### src/rtl/bnn_pkg.sv
`default_nettype none
// ============================================================================
// bnn_pkg : shared FSM state encoding and width helper for the BNN classifier
// Rev 1.0
// ============================================================================
package bnn_pkg;

    typedef enum logic [1:0] {
        IDLE = 2'd0,
        SCAN = 2'd1,
        DONE = 2'd2
    } state_t;

    // Bits needed to hold any count in 0..n inclusive
    function automatic int cnt_w(input int n);
        return $clog2(n + 1);
    endfunction

endpackage
`default_nettype wire

### src/rtl/bnn_seq_classifier_if.sv
`default_nettype none
// ============================================================================
// bnn_seq_classifier_if : feature/result handshakes and weight write port
// Rev 1.0
// ============================================================================
interface bnn_seq_classifier_if #(
    parameter int IN_W        = 7,
    parameter int NUM_CLASSES = 10
);
    import bnn_pkg::*;

    localparam int CLS_W   = $clog2(NUM_CLASSES);
    localparam int OUT_W   = cnt_w(NUM_CLASSES);
    localparam int SCORE_W = cnt_w(IN_W);

    logic               in_valid;
    logic               in_ready;
    logic [IN_W-1:0]    in_data;
    logic               wr_en;
    logic [CLS_W-1:0]   wr_addr;
    logic [IN_W-1:0]    wr_data;
    logic               out_valid;
    logic               out_ready;
    logic [OUT_W-1:0]   out_class;
    logic [SCORE_W-1:0] out_score;
    logic               out_match;

    modport master (
        output in_valid, in_data, wr_en, wr_addr, wr_data, out_ready,
        input  in_ready, out_valid, out_class, out_score, out_match
    );

    modport slave (
        input  in_valid, in_data, wr_en, wr_addr, wr_data, out_ready,
        output in_ready, out_valid, out_class, out_score, out_match
    );

endinterface
`default_nettype wire

### src/rtl/bnn_popcount.sv
`default_nettype none
// ============================================================================
// bnn_popcount : combinational XNOR-popcount of a feature against a weight
// Rev 1.0
// ============================================================================
module bnn_popcount
    import bnn_pkg::*;
#(
    parameter int IN_W = 7
) (
    input  logic [IN_W-1:0]          x,
    input  logic [IN_W-1:0]          w,
    output logic [cnt_w(IN_W)-1:0]   score
);

    localparam int SCORE_W = cnt_w(IN_W);

    logic [IN_W-1:0] w_agree;

    assign w_agree = ~(x ^ w);

    always_comb begin
        score = '0;
        for (int i = 0; i < IN_W; i++) begin
            score = score + SCORE_W'(w_agree[i]);
        end
    end

endmodule
`default_nettype wire

### src/rtl/bnn_seq_classifier.sv
`default_nettype none
// ============================================================================
// bnn_seq_classifier : scans one stored weight vector per cycle, reports best
// Rev 1.0
// ============================================================================
module bnn_seq_classifier
    import bnn_pkg::*;
#(
    parameter int                            IN_W         = 7,
    parameter int                            NUM_CLASSES  = 10,
    parameter int                            MATCH_THRESH = IN_W,
    parameter logic [NUM_CLASSES*IN_W-1:0]   WEIGHT_INIT  = '0
) (
    input  logic                  clk,
    input  logic                  rst_n,
    bnn_seq_classifier_if.slave   bus
);

    localparam int                 CLS_W    = $clog2(NUM_CLASSES);
    localparam int                 OUT_W    = cnt_w(NUM_CLASSES);
    localparam int                 SCORE_W  = cnt_w(IN_W);
    localparam logic [CLS_W-1:0]   LAST_IDX = CLS_W'(NUM_CLASSES - 1);
    localparam logic [SCORE_W-1:0] THRESH   = SCORE_W'(MATCH_THRESH);

    state_t             r_state;
    state_t             w_state_next;
    logic [IN_W-1:0]    r_weights [NUM_CLASSES];
    logic [IN_W-1:0]    r_x;
    logic [CLS_W-1:0]   r_idx;
    logic [CLS_W-1:0]   r_best_idx;
    logic [SCORE_W-1:0] r_best_score;
    logic [OUT_W-1:0]   r_out_class;
    logic [SCORE_W-1:0] r_out_score;
    logic               r_out_match;

    logic [SCORE_W-1:0] w_score;
    logic [SCORE_W-1:0] w_best_score;
    logic [CLS_W-1:0]   w_best_idx;
    logic               w_accept;
    logic               w_last;
    logic               w_take;
    logic               w_match;
    logic               w_wr_ok;

    assign w_accept = (r_state == IDLE) && bus.in_valid;
    assign w_last   = (r_idx == LAST_IDX);
    assign w_wr_ok  = (r_state == IDLE) && bus.wr_en && (int'(bus.wr_addr) < NUM_CLASSES);

    bnn_popcount #(
        .IN_W (IN_W)
    ) u_popcount (
        .x     (r_x),
        .w     (r_weights[r_idx]),
        .score (w_score)
    );

    // Strict greater-than keeps the lowest index on ties
    assign w_take       = (r_idx == '0) || (w_score > r_best_score);
    assign w_best_score = w_take ? w_score : r_best_score;
    assign w_best_idx   = w_take ? r_idx   : r_best_idx;
    assign w_match      = (w_best_score >= THRESH);

    always_ff @(posedge clk or negedge rst_n) begin
        if (!rst_n) begin
            r_state <= IDLE;
        end else begin
            r_state <= w_state_next;
        end
    end

    always_comb begin
        w_state_next = r_state;
        case (r_state)
            IDLE:    if (bus.in_valid)  w_state_next = SCAN;
            SCAN:    if (w_last)        w_state_next = DONE;
            DONE:    if (bus.out_ready) w_state_next = IDLE;
            default:                    w_state_next = IDLE;
        endcase
    end

    always_ff @(posedge clk or negedge rst_n) begin
        if (!rst_n) begin
            r_x          <= '0;
            r_idx        <= '0;
            r_best_idx   <= '0;
            r_best_score <= '0;
            r_out_class  <= '0;
            r_out_score  <= '0;
            r_out_match  <= 1'b0;
        end else if (w_accept) begin
            r_x          <= bus.in_data;
            r_idx        <= '0;
            r_best_idx   <= '0;
            r_best_score <= '0;
        end else if (r_state == SCAN) begin
            r_best_idx   <= w_best_idx;
            r_best_score <= w_best_score;
            if (w_last) begin
                r_idx       <= '0;
                r_out_class <= w_match ? OUT_W'(w_best_idx) : '1;
                r_out_score <= w_best_score;
                r_out_match <= w_match;
            end else begin
                r_idx <= r_idx + CLS_W'(1);
            end
        end
    end

    // A write coinciding with an accept lands before the first scan cycle reads it
    always_ff @(posedge clk or negedge rst_n) begin
        if (!rst_n) begin
            for (int k = 0; k < NUM_CLASSES; k++) begin
                r_weights[k] <= WEIGHT_INIT[k*IN_W +: IN_W];
            end
        end else if (w_wr_ok) begin
            r_weights[bus.wr_addr] <= bus.wr_data;
        end
    end

    assign bus.in_ready  = (r_state == IDLE);
    assign bus.out_valid = (r_state == DONE);
    assign bus.out_class = r_out_class;
    assign bus.out_score = r_out_score;
    assign bus.out_match = r_out_match;

endmodule
`default_nettype wire
### src/flat_wrapper.sv
// flat-port wrapper written by rule: the top's interface ports become plain ports
module bnn_seq_classifier_flat import bnn_pkg::*;
#(
    parameter int                            IN_W         = 7,
    parameter int                            NUM_CLASSES  = 10,
    parameter int                            MATCH_THRESH = IN_W,
    parameter logic [NUM_CLASSES*IN_W-1:0]   WEIGHT_INIT  = '0
)
  (clk, rst_n, bus_in_valid, bus_in_data, bus_wr_en, bus_wr_addr, bus_wr_data, bus_out_ready, bus_in_ready, bus_out_valid, bus_out_class, bus_out_score, bus_out_match);
  bnn_seq_classifier_if #(.IN_W(IN_W), .NUM_CLASSES(NUM_CLASSES)) bus_i ();
  input  logic clk;
  input  logic rst_n;
  input wire logic [$bits(bus_i.in_valid)-1:0] bus_in_valid;
  input wire logic [$bits(bus_i.in_data)-1:0] bus_in_data;
  input wire logic [$bits(bus_i.wr_en)-1:0] bus_wr_en;
  input wire logic [$bits(bus_i.wr_addr)-1:0] bus_wr_addr;
  input wire logic [$bits(bus_i.wr_data)-1:0] bus_wr_data;
  input wire logic [$bits(bus_i.out_ready)-1:0] bus_out_ready;
  output wire logic [$bits(bus_i.in_ready)-1:0] bus_in_ready;
  output wire logic [$bits(bus_i.out_valid)-1:0] bus_out_valid;
  output wire logic [$bits(bus_i.out_class)-1:0] bus_out_class;
  output wire logic [$bits(bus_i.out_score)-1:0] bus_out_score;
  output wire logic [$bits(bus_i.out_match)-1:0] bus_out_match;
  assign bus_i.in_valid = bus_in_valid;
  assign bus_i.in_data = bus_in_data;
  assign bus_i.wr_en = bus_wr_en;
  assign bus_i.wr_addr = bus_wr_addr;
  assign bus_i.wr_data = bus_wr_data;
  assign bus_i.out_ready = bus_out_ready;
  assign bus_in_ready = bus_i.in_ready;
  assign bus_out_valid = bus_i.out_valid;
  assign bus_out_class = bus_i.out_class;
  assign bus_out_score = bus_i.out_score;
  assign bus_out_match = bus_i.out_match;
  bnn_seq_classifier #(.IN_W(IN_W), .NUM_CLASSES(NUM_CLASSES), .MATCH_THRESH(MATCH_THRESH), .WEIGHT_INIT(WEIGHT_INIT)) u_core (.clk(clk), .rst_n(rst_n), .bus(bus_i));
endmodule
### config.mk
export PLATFORM = asap7
export DESIGN_NAME = bnn_seq_classifier_flat
export DESIGN_NICKNAME = d
export VERILOG_FILES = /design/src/rtl/bnn_pkg.sv /design/src/rtl/bnn_seq_classifier_if.sv /design/src/rtl/bnn_popcount.sv /design/src/rtl/bnn_seq_classifier.sv /design/src/flat_wrapper.sv
export SDC_FILE = /design/constraint.sdc
export NUM_CORES = 1
export LEC_CHECK = 0
export ABC_AREA = 1
export BUFFER_PORTS_ARGS = -buffer_cell BUFx3_ASAP7_75t_R
export CAP_MARGIN = 20
export CORE_UTILIZATION = 37
export CORNER = BC
export CTS_CLUSTER_DIAMETER = 25
export DETAILED_ROUTE_END_ITERATION = 6
export GPL_TIMING_DRIVEN = 0
export SLEW_MARGIN = 20
export SYNTH_ARGS = -nofsm -noshare
export SYNTH_HDL_FRONTEND = slang
export SYNTH_SLANG_ARGS = --single-unit
export TNS_END_PERCENT = 50
### constraint.sdc
# times in ps, capacitances in fF
create_clock -name clk -period 870 [get_ports clk]
set_input_delay 130.5 -clock clk [delete_from_list [all_inputs] [get_ports clk]]
set_output_delay 130.5 -clock clk [all_outputs]
set_load 0.5 [all_outputs]
==> results of run 1 <==
[cells by family (layout without fill, tap and decap cells)]
| logic type | after synthesis | after routing | share of synthesized area, % |
|---|---|---|---|
| other cells | 1 | 98 | 0.0552 |
| xor+xnor | 7 | 7 | 1.42 |
| buf+inv | 102 | 148 | 7.71 |
| fa+ha+maj | 4 | 4 | 1.03 |
| simple gates | 165 | 165 | 19.3 |
| flops | 98 | 98 | 46.9 |
| compound gates | 173 | 173 | 23.6 |
[final timing paths]
| kind | startpoint | end | slack, ps | depth (start not counted) |
|---|---|---|---|---|
| worst max-delay path | u_core.r_idx[1] | u_core.bus.out_class[1] | 318 | 20 |
| worst min-delay path | u_core.r_weights[28] | u_core.r_weights[28] | 40 | 1 |
| worst max register to register | u_core.r_idx[1] | u_core.bus.out_class[1] | 318 | 20 |
| worst min register to register | u_core.r_weights[28] | u_core.r_weights[28] | 40 | 1 |
| max in group asynchronous | rst_n | u_core.r_weights[49] | 728 | 2 |
| min in group asynchronous | rst_n | u_core.bus.out_class[2] | 81 | 1 |
[flip-flops by register name, summed over array words and instances (netlist names)]
signal	count
u_core.bus.out_match	1
u_core.r_best_idx	4
u_core.r_x	7
u_core.r_weights	70
u_core.r_state	2
u_core.r_idx	4
u_core.r_best_score	3
u_core.bus.out_class	4
u_core.bus.out_score	3
[worst register-to-register path, stage by stage, from the launching register on]
cell and delay, ps:
DFFASRHQNx1 45, BUFx6f 18, AND2x2 22, BUFx3 22, BUFx3 28, AOI22x1 14, AO21x1 18, NAND2x1 11
XNOR2x2 28, FAx1 46, FAx1 55, FAx1 23, INVx1 15, FAx1 58, NOR2x1 16, NOR2x1 15
OAI21x1 14, AND2x2 29, OAI21x1 28, NOR2x2 22, AOI21x1 12
[cells in the mapped netlist]
cell | instances | share of area, %
INVx2 | 1 | 0.074
AND2x2 | 16 | 1.8
NAND2x1 | 43 | 4.7
NOR2x1 | 74 | 8.2
XOR2x2 | 2 | 0.40
AOI211x1 | 4 | 0.88
AO32x1 | 1 | 0.15
BUFx3 | 7 | 0.77
BUFx2 | 14 | 1.3
INVx5 | 2 | 0.26
OA21x2 | 11 | 1.4
AND3x1 | 15 | 1.7
DFFASRHQNx1 | 98 | 47
AOI21x1 | 30 | 4.4
INVx4 | 2 | 0.22
INVx1 | 68 | 3.8
OAI22x1 | 8 | 1.5
NAND2x2 | 5 | 0.92
AOI22x1 | 9 | 1.7
AND4x1 | 1 | 0.13
FAx1 | 4 | 1.0
AO22x1 | 4 | 0.66
OA211x2 | 4 | 0.59
AO21x1 | 73 | 8.1
OR5x1 | 2 | 0.29
BUFx4f | 1 | 0.15
INVx3 | 1 | 0.092
XNOR2x2 | 5 | 1.0
NAND3x1 | 2 | 0.40
BUFx6f | 6 | 1.1
AND2x4 | 3 | 0.55
TIEHIx1 | 1 | 0.055
AND3x2 | 1 | 0.13
NOR2x2 | 3 | 0.55
OAI21x1 | 29 | 4.3
[layout make-up]
cell class              count  area, um2
flip-flops and latches     98       37.1
well taps                 106       3.09
inverters                  74       3.48
tie cells                  98       4.29
clock buffers               9      0.919
plain buffers              28       2.62
multi-input cells         349       35.9
fillers                  1057        117
repair buffers             30       3.09
clock inverters             7      0.860
[metrics by stage]
stage,instance area [um2],hold slack [ps],setup WS [ps],instances
global route,91.4,41.2,294,799
CTS,91.4,39.9,314,799
detailed placement,89.7,39.4,317,783
floorplan,83.5,37.3,361,647
global placement,89.0,39.2,324,781
finish,91.4,39.8,318,799
[per-layer routing]
layer / share of wire [%] / routed length, um / vias to the layer above
M7: 0 / 0 / -
M6: 0 / 0 / 0
M5: 1.1 / 18 / 0
M4: 7.2 / 121 / 16
M3: 49 / 822 / 248
M2: 43 / 714 / 3048
M1: - / - / 1950
==> summary.txt, run 1 <==
Yosys
  • Post-synthesis area per instance: 0.144 um2
  • Sequential-to-total area share from yosys stat: 46.9%
  • Post-synthesis register bit count: 98
  • Synthesized instance count: 550
  • Synth Warn #: 1
  • Count of different cell masters after synthesis: 35
  • Mapped Area: 79.2 um2

Timing
  • Max frequency: around 1800 MHz
  • RSZ-0062 raised after global routing: false
  • Setup TNS: 0 ps
  • Tightest Pin Transition: about 72 ps
  • Fin. max-slew vios: 0
  • Fin crit share: around 63%
  • Final hold viol count: 0
  • Final Critical Period: approximately 550 ps
  • Final Skew: roughly 4.4 ps
  • Final setup vio count: 0
  • Slew margin rel.: 77.6%

Floorplanning
  • Die H: 16.6 um
  • IO Count: 33
  • DIE AREA: 277 um2
  • Core Box Area: 209 um2
  • Rows: 53
  • Die width: between 15 and 20 um
  • Initial core utilization: 38.0%

Route
  • Routed wire length per instance: 2.10 um
  • DR vias/cell: between 6 and 7
  • Final ANT Viol Nets: 0
  • DRT Pass-1 Iters: 3
  • DR vias: roughly 5,300
  • DRC viols: 0
  • Post-Route WL: 1680 um
  • Iteration-0 DRC count of the detailed router: around 100

Layout
  • Antenna diode count: 0
  • Final nets: slightly above 700
  • Commonest non-fill, non-tap cells in the layout: 98 x DFFASRHQNx1, 98 x TIEHIx1, 74 x NOR2x1
  • Syn-to-layout area delta: 15.4%
  • Final design utilization: between 40% and 50%
  • Share of cells above drive strength 1: 18.8%

Place
  • PortBufs: 28
  • Final HPWL from detailed placement: about 1300 um
  • RePlAce Congestion: 0.556

CTS
  • Max H-tree Level: 3
  • CTS Hold Buffers Added: 0
  • Clk buf depth: 2
  • Clock slew at reported path FFs: 24 ps
  • CTS root buffer: BUFx4
  • CTS tree: done
  • Clock Sinks: 98
  • Skew-Pair Late Insertion Delay: 51 ps
  • Post_cts resized: 0
  • CTS buffer count: 9
  • Setup bufs post-CTS: 0

Critical path
  • CP peak stage delay: slightly below 60 ps
  • Required @ worst endpoint: a little over 900 ps
  • Critical Path End Type: flop
  • Slowest cell on crit path: FAx1
  • Worst Path Arrival: between 500 and 600 ps
  • CP top delay family: adder cells
  • CP max FO: 10
  • Cell Chain, Critical Path: BUFx6f > AND2x2 > BUFx3 > BUFx3 > AOI22x1 > AO21x1 > NAND2x1 > XNOR2x2 > FAx1 > FAx1 > FAx1 > INVx1 > FAx1 > NOR2x1 > NOR2x1 > OAI21x1 > AND2x2 > OAI21x1 > NOR2x2 > AOI21x1
  • Setup CP Type: flop to flop
  • Most used cell, CP: FAx1
  • Setup crit start kind: flop
  • WP buf/inv: 4

GRT
  • GR Util M2: 18.8%
  • First-pass GRT wire length: 2630 um
  • GR Util All Layers: 7.48%
  • M3 usage: between 10 and 15%
  • Overflow left after global routing: 0
  • Grt M4 use: 1.77%
  • GRT busiest layer: M2
  • Vias in the first global route: 4,873
  • Largest net degree at the start of global routing: 43

Job
  • Count of max-cap constraint violations: 0

Status
  • Outcome: finished, final reports clean

Hold path
  • Worst Hold Class: flop to flop
Power of run 1 is left out: the tool's default activity adds up to more than one toggle a clock period on the data nets, which glitch-free logic cannot reach.
==> inputs of run 2 (changes only) <==
==> constraint.sdc (replaced) <==
# times in ps, capacitances in fF
create_clock -name clk -period 490 [get_ports clk]
set_input_delay 73.5 -clock clk [delete_from_list [all_inputs] [get_ports clk]]
set_output_delay 73.5 -clock clk [all_outputs]
set_load 0.5 [all_outputs]
==> summary.txt, run 2 (synthesis results as in run 1) <==
Route
  • M2 Wirelength: 723 um (+1.3%)
  • Final ANT Viol Nets: 0 (unchanged)
  • DRC viols: 0 (unchanged)
  • DR WL M4: 115 um (-5.0%)
  • Iteration-0 DRC count of the detailed router: 99 (-4.8%)
  • M3 WL: 821 um (-0.12%)
  • Routed wire length per instance: 2.05 um (-2.1%)
  • DR vias: 5,346 (+1.6%)
  • Post-Route WL: 1680 um (+0.18%)
  • DR vias/cell: 6.54 (-0.76%)
  • DRT Pass-1 Iters: 4 (+1)

CTS
  • Skew-Pair Late Insertion Delay: 49 ps (-2 ps)
  • Clock slew at reported path FFs: 20 ps (-4 ps)
  • CTS Hold Buffers Added: 0 (unchanged)
  • CTS tree: done
  • Clock Sinks: 98 (unchanged)
  • CTS buffer count: 9 (unchanged)
  • Max H-tree Level: 3 (unchanged)
  • CTS root buffer: BUFx4
  • Clk buf depth: 2 (unchanged)

Timing
  • Tightest Pin Transition: 72.8 ps (+1.23 ps)
  • Setup TNS: -24.2 ps (-24.2 ps)
  • Fin crit share: 101% (+38 points)
  • Final Skew: 3.84 ps (-0.572 ps)
  • Final hold viol count: 0 (unchanged)
  • Final Critical Period: 495 ps (-56.6 ps)
  • Final setup vio count: 9 (+9)
  • Worst Slack Setup Final: -5.33 ps (-323 ps)
  • Slew margin rel.: 77.2% (-0.38 points)
  • RSZ-0062 raised after global routing: true
  • Fin. max-slew vios: 0 (unchanged)
  • Max frequency: 2020 MHz (+11%)

Critical path
  • Setup CP Type: flop to flop
  • Critical Path End Type: flop
  • Slowest cell on crit path: FAx1
  • Most used cell, CP: FAx1
  • CP peak stage delay: 56 ps (-2 ps)
  • Required @ worst endpoint: 524 ps (-383 ps)
  • Cell Chain, Critical Path: BUFx6f > BUFx12f > AOI21x1 > INVx1 > AO21x1 > NAND2x1 > AOI21x1 > NAND2x1 > XNOR2x2 > FAx1 > FAx1 > FAx1 > INVx1 > FAx1 > BUFx3 > NOR2x1 > NOR2x1 > OAI21x1 > AND2x4 > OAI21x1 > BUFx3 > OAI22x1
  • CP max FO: 7 (-3)
  • Setup crit start kind: flop
  • Worst Path Arrival: 530 ps (-60 ps)

Job
  • Count of max-cap constraint violations: 0 (unchanged)

Floorplanning
  • Die width: 16.6 um (unchanged)
  • IO Count: 33 (unchanged)
  • Core Box Area: 209 um2 (unchanged)
  • Initial core utilization: 38.0% (unchanged)
  • Die H: 16.6 um (unchanged)
  • DIE AREA: 277 um2 (unchanged)
  • Rows: 53 (unchanged)

Status
  • Outcome: finished with violations
  • Violations in the final reports: negative setup slack

Place
  • PortBufs: 28 (unchanged)
  • Final HPWL from detailed placement: 1240 um (-1.9%)
  • RePlAce Congestion: 0.593 (+6.7%)

Layout
  • Commonest non-fill, non-tap cells in the layout: 98 x DFFASRHQNx1, 98 x TIEHIx1, 74 x NOR2x1
  • Antenna diode count: 0 (unchanged)
  • Max reg flops: 70 (unchanged)
  • Top flop regs: u_core.r_weights: 70 flops, u_core.r_x: 7 flops
  • Syn-to-layout area delta: 19.3%
  • Share of cells above drive strength 1: 20.9% (+2.2 points)
  • Final nets: 736 (+2.9%)
  • Top reg by flops: u_core.r_weights

GRT
  • First-pass GRT wire length: 2640 um (+0.42%)
  • Largest net degree at the start of global routing: 41 (-4.7%)
  • Overflow left after global routing: 0 (unchanged)
  • Vias in the first global route: 4,964 (+1.9%)
  • GR Util All Layers: 7.54% (+0.066 points)

Hold path
  • Worst Hold Class: primary input to asynchronous set/reset pin
## run 2: per-stage QoR
step | worst slack, ps | utilization [%] | instances | instance area, um2 | hold WS (ps)
after floorplan | 0.251 | - | 647 | 83.8 | 37.3
after global placement | -42.5 | 42.8 | 781 | 89.4 | 39.2
after detailed placement | -44.7 | 43.2 | 783 | 90.0 | 39.3
after CTS | -5.50 | 45.1 | 815 | 94.2 | 26.0
after global routing | -23.3 | 45.3 | 818 | 94.5 | 23.8
final | -5.33 | 45.3 | 818 | 94.5 | 25.3
## run 2: cell type report
| cell class | count | area [um2] |
|---|---|---|
| fillers | 1078 | 114 |
| flip-flops and latches | 98 | 37.1 |
| multi-input cells | 350 | 36.2 |
| repair buffers | 51 | 5.21 |
| tie cells | 98 | 4.29 |
| inverters | 74 | 3.48 |
| plain buffers | 27 | 3.09 |
| well taps | 106 | 3.09 |
| clock buffers | 14 | 2.03 |
## run 2: worst paths after layout
check / from / end / slack (ps) / cells after the start
worst max-delay path: u_core.r_idx[0] / u_core.r_best_score[0] / -5 / 22
worst min-delay path: rst_n / u_core.r_x[5] / 25 / 1
worst max register to register: u_core.r_idx[0] / u_core.r_best_score[0] / -5 / 22
worst min register to register: u_core.bus.out_match / u_core.bus.out_match / 40 / 1
max in group asynchronous: rst_n / u_core.r_weights[32] / 379 / 3
min in group clk: bus_in_data[2] / u_core.r_x[2] / 34 / 2
## run 2: what timing repair did
item | in CTS | in global routing
pin swaps | 16 | 9
endpoints found under the setup margin | 13 | 13
endpoints found under the hold margin | 0 | 0
cloned | 2 | 0
resized for setup | 13 | 0
setup buffers | 17 | 3
## run 2: per-layer routing
metal | GRT usage (%) | vias up | share of wire, %
M7 | 0 | - | 0
M6 | 0 | 0 | 0.12
M4 | 2.03 | 12 | 6.8
M1 | - | 1992 | -
M2 | 19.4 | 3095 | 43
M5 | 1.03 | 3 | 0.95
M3 | 14.5 | 244 | 49
## run 2: worst max-delay path, delay by kind of cell, from the launching register on
kind,cells,cell delay [ps]
buffers and inverters,6,93
adders and majority gates,4,161
and+or+nand+nor,5,66
AOI/OAI and AO/OA,6,81
xor gates and xnor gates,1,28
DFF,1,44
Power of run 2 is left out for the same reason.
==> inputs of run 3 (changes only) <==
--- a/config.mk
+++ b/config.mk
@@ -8,6 +8,7 @@
 export ABC_AREA = 1
 export BUFFER_PORTS_ARGS = -buffer_cell BUFx3_ASAP7_75t_R
 export CAP_MARGIN = 20
+export CORE_MARGIN = 1.2
 export CORE_UTILIZATION = 37
 export CORNER = BC
 export CTS_CLUSTER_DIAMETER = 25
==> summary.txt, run 3 (synthesis results as in run 1) <==
Status
  • Outcome: finished with violations
  • Violations in the final reports: negative setup slack

Timing
  • Final setup vio count: 10 (+1)
  • Max frequency: 2000 MHz (-0.71%)
  • Final hold viol count: 0 (unchanged)
  • Slew margin rel.: 73.8% (-3.4 points)
  • Fin crit share: 102% (+0.72 points)
  • Final Skew: 3.79 ps (-0.0495 ps)
  • RSZ-0062 raised after global routing: true
  • Fin. max-slew vios: 0 (unchanged)
  • Final Critical Period: 499 ps (+3.53 ps)
  • Tightest Pin Transition: 83.7 ps (+10.9 ps)
  • Worst Slack Setup Final: -8.85 ps (-3.53 ps)

Job
  • Count of max-cap constraint violations: 0 (unchanged)

Critical path
  • WP buf/inv: 6 (unchanged)
  • CP max FO: 8 (+1)
  • CP top delay family: adder cells
  • Setup crit start kind: flop
  • Setup CP Type: flop to flop
  • CP peak stage delay: 54 ps (-2 ps)
  • Required @ worst endpoint: 525 ps (about the same)
  • Cell Chain, Critical Path: BUFx6f > BUFx12f > AOI21x1 > INVx1 > AO21x1 > NAND2x1 > AOI21x1 > NAND2x1 > XNOR2x2 > FAx1 > FAx1 > FAx1 > INVx1 > FAx1 > BUFx3 > NOR2x1 > NOR2x1 > OAI21x1 > AND2x4 > OAI21x1 > BUFx3 > OAI22x1
  • Slowest cell on crit path: FAx1
  • Most used cell, CP: FAx1
  • Critical Path End Type: flop
  • Worst Path Arrival: 534 ps (+4 ps)

Layout
  • Top reg by flops: u_core.r_weights
  • Fillers: 1,054 (-2.2%)
  • Commonest non-fill, non-tap cells in the layout: 98 x DFFASRHQNx1, 98 x TIEHIx1, 74 x NOR2x1
  • Final cell count without fillers: 813 (-0.61%)
  • Share of cells above drive strength 1: 20.5% (-0.42 points)
  • Final nets: 731 (-0.68%)
  • Max reg flops: 70 (unchanged)
  • Top flop regs: u_core.r_weights: 70 flops, u_core.r_x: 7 flops
  • Antenna diode count: 0 (unchanged)
  • Finished Cell Area: 93.5 um2 (-1.0%)
  • Syn-to-layout area delta: 18.1%

GRT
  • GR Util M2: 17.9% (-1.5 points)
  • Vias in the first global route: 4,753 (-4.3%)
  • GRT busiest layer: M2
  • GR Util All Layers: 7.40% (-0.14 points)
  • Grt M4 use: 2.28% (+0.25 points)
  • Largest net degree at the start of global routing: 48 (+17%)
  • M3 usage: 14.8% (+0.26 points)
  • First-pass GRT wire length: 2640 um (unchanged)
  • Overflow left after global routing: 0 (unchanged)

Route
  • DRC viols: 0 (unchanged)
  • DR vias: 5,265 (-1.5%)
  • Post-Route WL: 1700 um (+1.3%)
  • DRT Pass-1 Iters: 4 (unchanged)
  • Iteration-0 DRC count of the detailed router: 92 (-7.1%)
  • Routed wire length per instance: 2.09 um (+1.9%)
  • Final ANT Viol Nets: 0 (unchanged)
  • DR vias/cell: 6.48 (-0.91%)

Floorplanning
  • Rows: 53 (unchanged)
  • Die width: 17.0 um (+2.4%)
  • Die H: 17.0 um (+2.4%)
  • Core Box Area: 209 um2 (unchanged)
  • DIE AREA: 290 um2 (+4.9%)
  • IO Count: 33 (unchanged)
  • Initial core utilization: 38.0% (unchanged)

CTS
  • Clock slew at reported path FFs: 21 ps (about the same)
  • CTS tree: done
  • Skew-Pair Late Insertion Delay: 51 ps (about the same)
  • Max H-tree Level: 3 (unchanged)
  • Clk buf depth: 2 (unchanged)
  • CTS root buffer: BUFx4
  • CTS buffer count: 9 (unchanged)
  • Clock Sinks: 98 (unchanged)

Place
  • RePlAce Congestion: 0.559 (-5.7%)
  • Final HPWL from detailed placement: 1270 um (+1.6%)
  • Placed Cells: 783 (unchanged)
  • Area after DPL: 90.0 um2 (unchanged)
  • PortBufs: 28 (unchanged)

Hold path
  • Worst Hold Class: primary input to asynchronous set/reset pin
-- run 3: what timing repair did --
| item | 4_1_cts | 5_1_grt |
|---|---|---|
| hold buffers | 0 | 0 |
| setup buffers | 13 | 2 |
| pin swaps | 11 | 4 |
| setup endpoints to repair | 13 | 12 |
| gates resized for setup | 14 | 0 |
| endpoints found under the hold margin | 0 | 0 |
| gates cloned | 2 | 0 |
-- run 3: per-stage QoR --
step | TNS, ps | setup WS (ps) | util (%) | hold WS, ps
CTS | -10.8 | -2.89 | 44.7 | 20.4
global route | -185 | -20.6 | 44.8 | 18.1
finish | -42.9 | -8.85 | 44.8 | 21.2
global placement | -307 | -39.8 | 42.8 | 39.2
detailed placement | -353 | -43.5 | 43.2 | 39.6
floorplan | 0 | 0.251 | - | 37.3
-- run 3: path summary, 6_finish.rpt --
kind / endpoint / slack [ps] / startpoint / cells after the start
setup / recovery: u_core.r_best_score[0] / -9 / u_core.r_idx[0] / 22
hold / removal: u_core.bus.out_class[1] / 21 / rst_n / 1
setup reg to reg: u_core.r_best_score[0] / -9 / u_core.r_idx[0] / 22
hold reg to reg: u_core.r_weights[31] / 39 / u_core.r_weights[31] / 1
max in group asynchronous: u_core.r_weights[55] / 409 / rst_n / 2
min in group clk: u_core.r_x[3] / 32 / bus_in_data[3] / 2
-- run 3: area by class of cell --
| class | count | area, um2 | share of cell area [%] |
|---|---|---|---|
| Sequential cell | 98 | 37.1 | 39.7 |
| Multi-Input combinational cell | 350 | 36.2 | 38.7 |
| Timing Repair Buffer | 46 | 4.59 | 4.91 |
| Tie cell | 98 | 4.29 | 4.58 |
| Inverter | 74 | 3.50 | 3.74 |
| Buffer | 27 | 3.09 | 3.30 |
| Tap cell | 106 | 3.09 | 3.30 |
| Clock buffer | 11 | 1.33 | 1.42 |
| Clock inverter | 3 | 0.277 | 0.296 |
-- run 3: layer usage --
layer  vias to the layer above  share of wire [%]  routed length [um]
M6                           0                  0                   0
M2                        3009                 41                 690
M5                           0                1.5                  25
M3                         254                 50                 846
M4                          21                8.2                 139
M1                        1981                  -                   -
M7                           -                  0                   0
Power of run 3 is left out for the same reason.
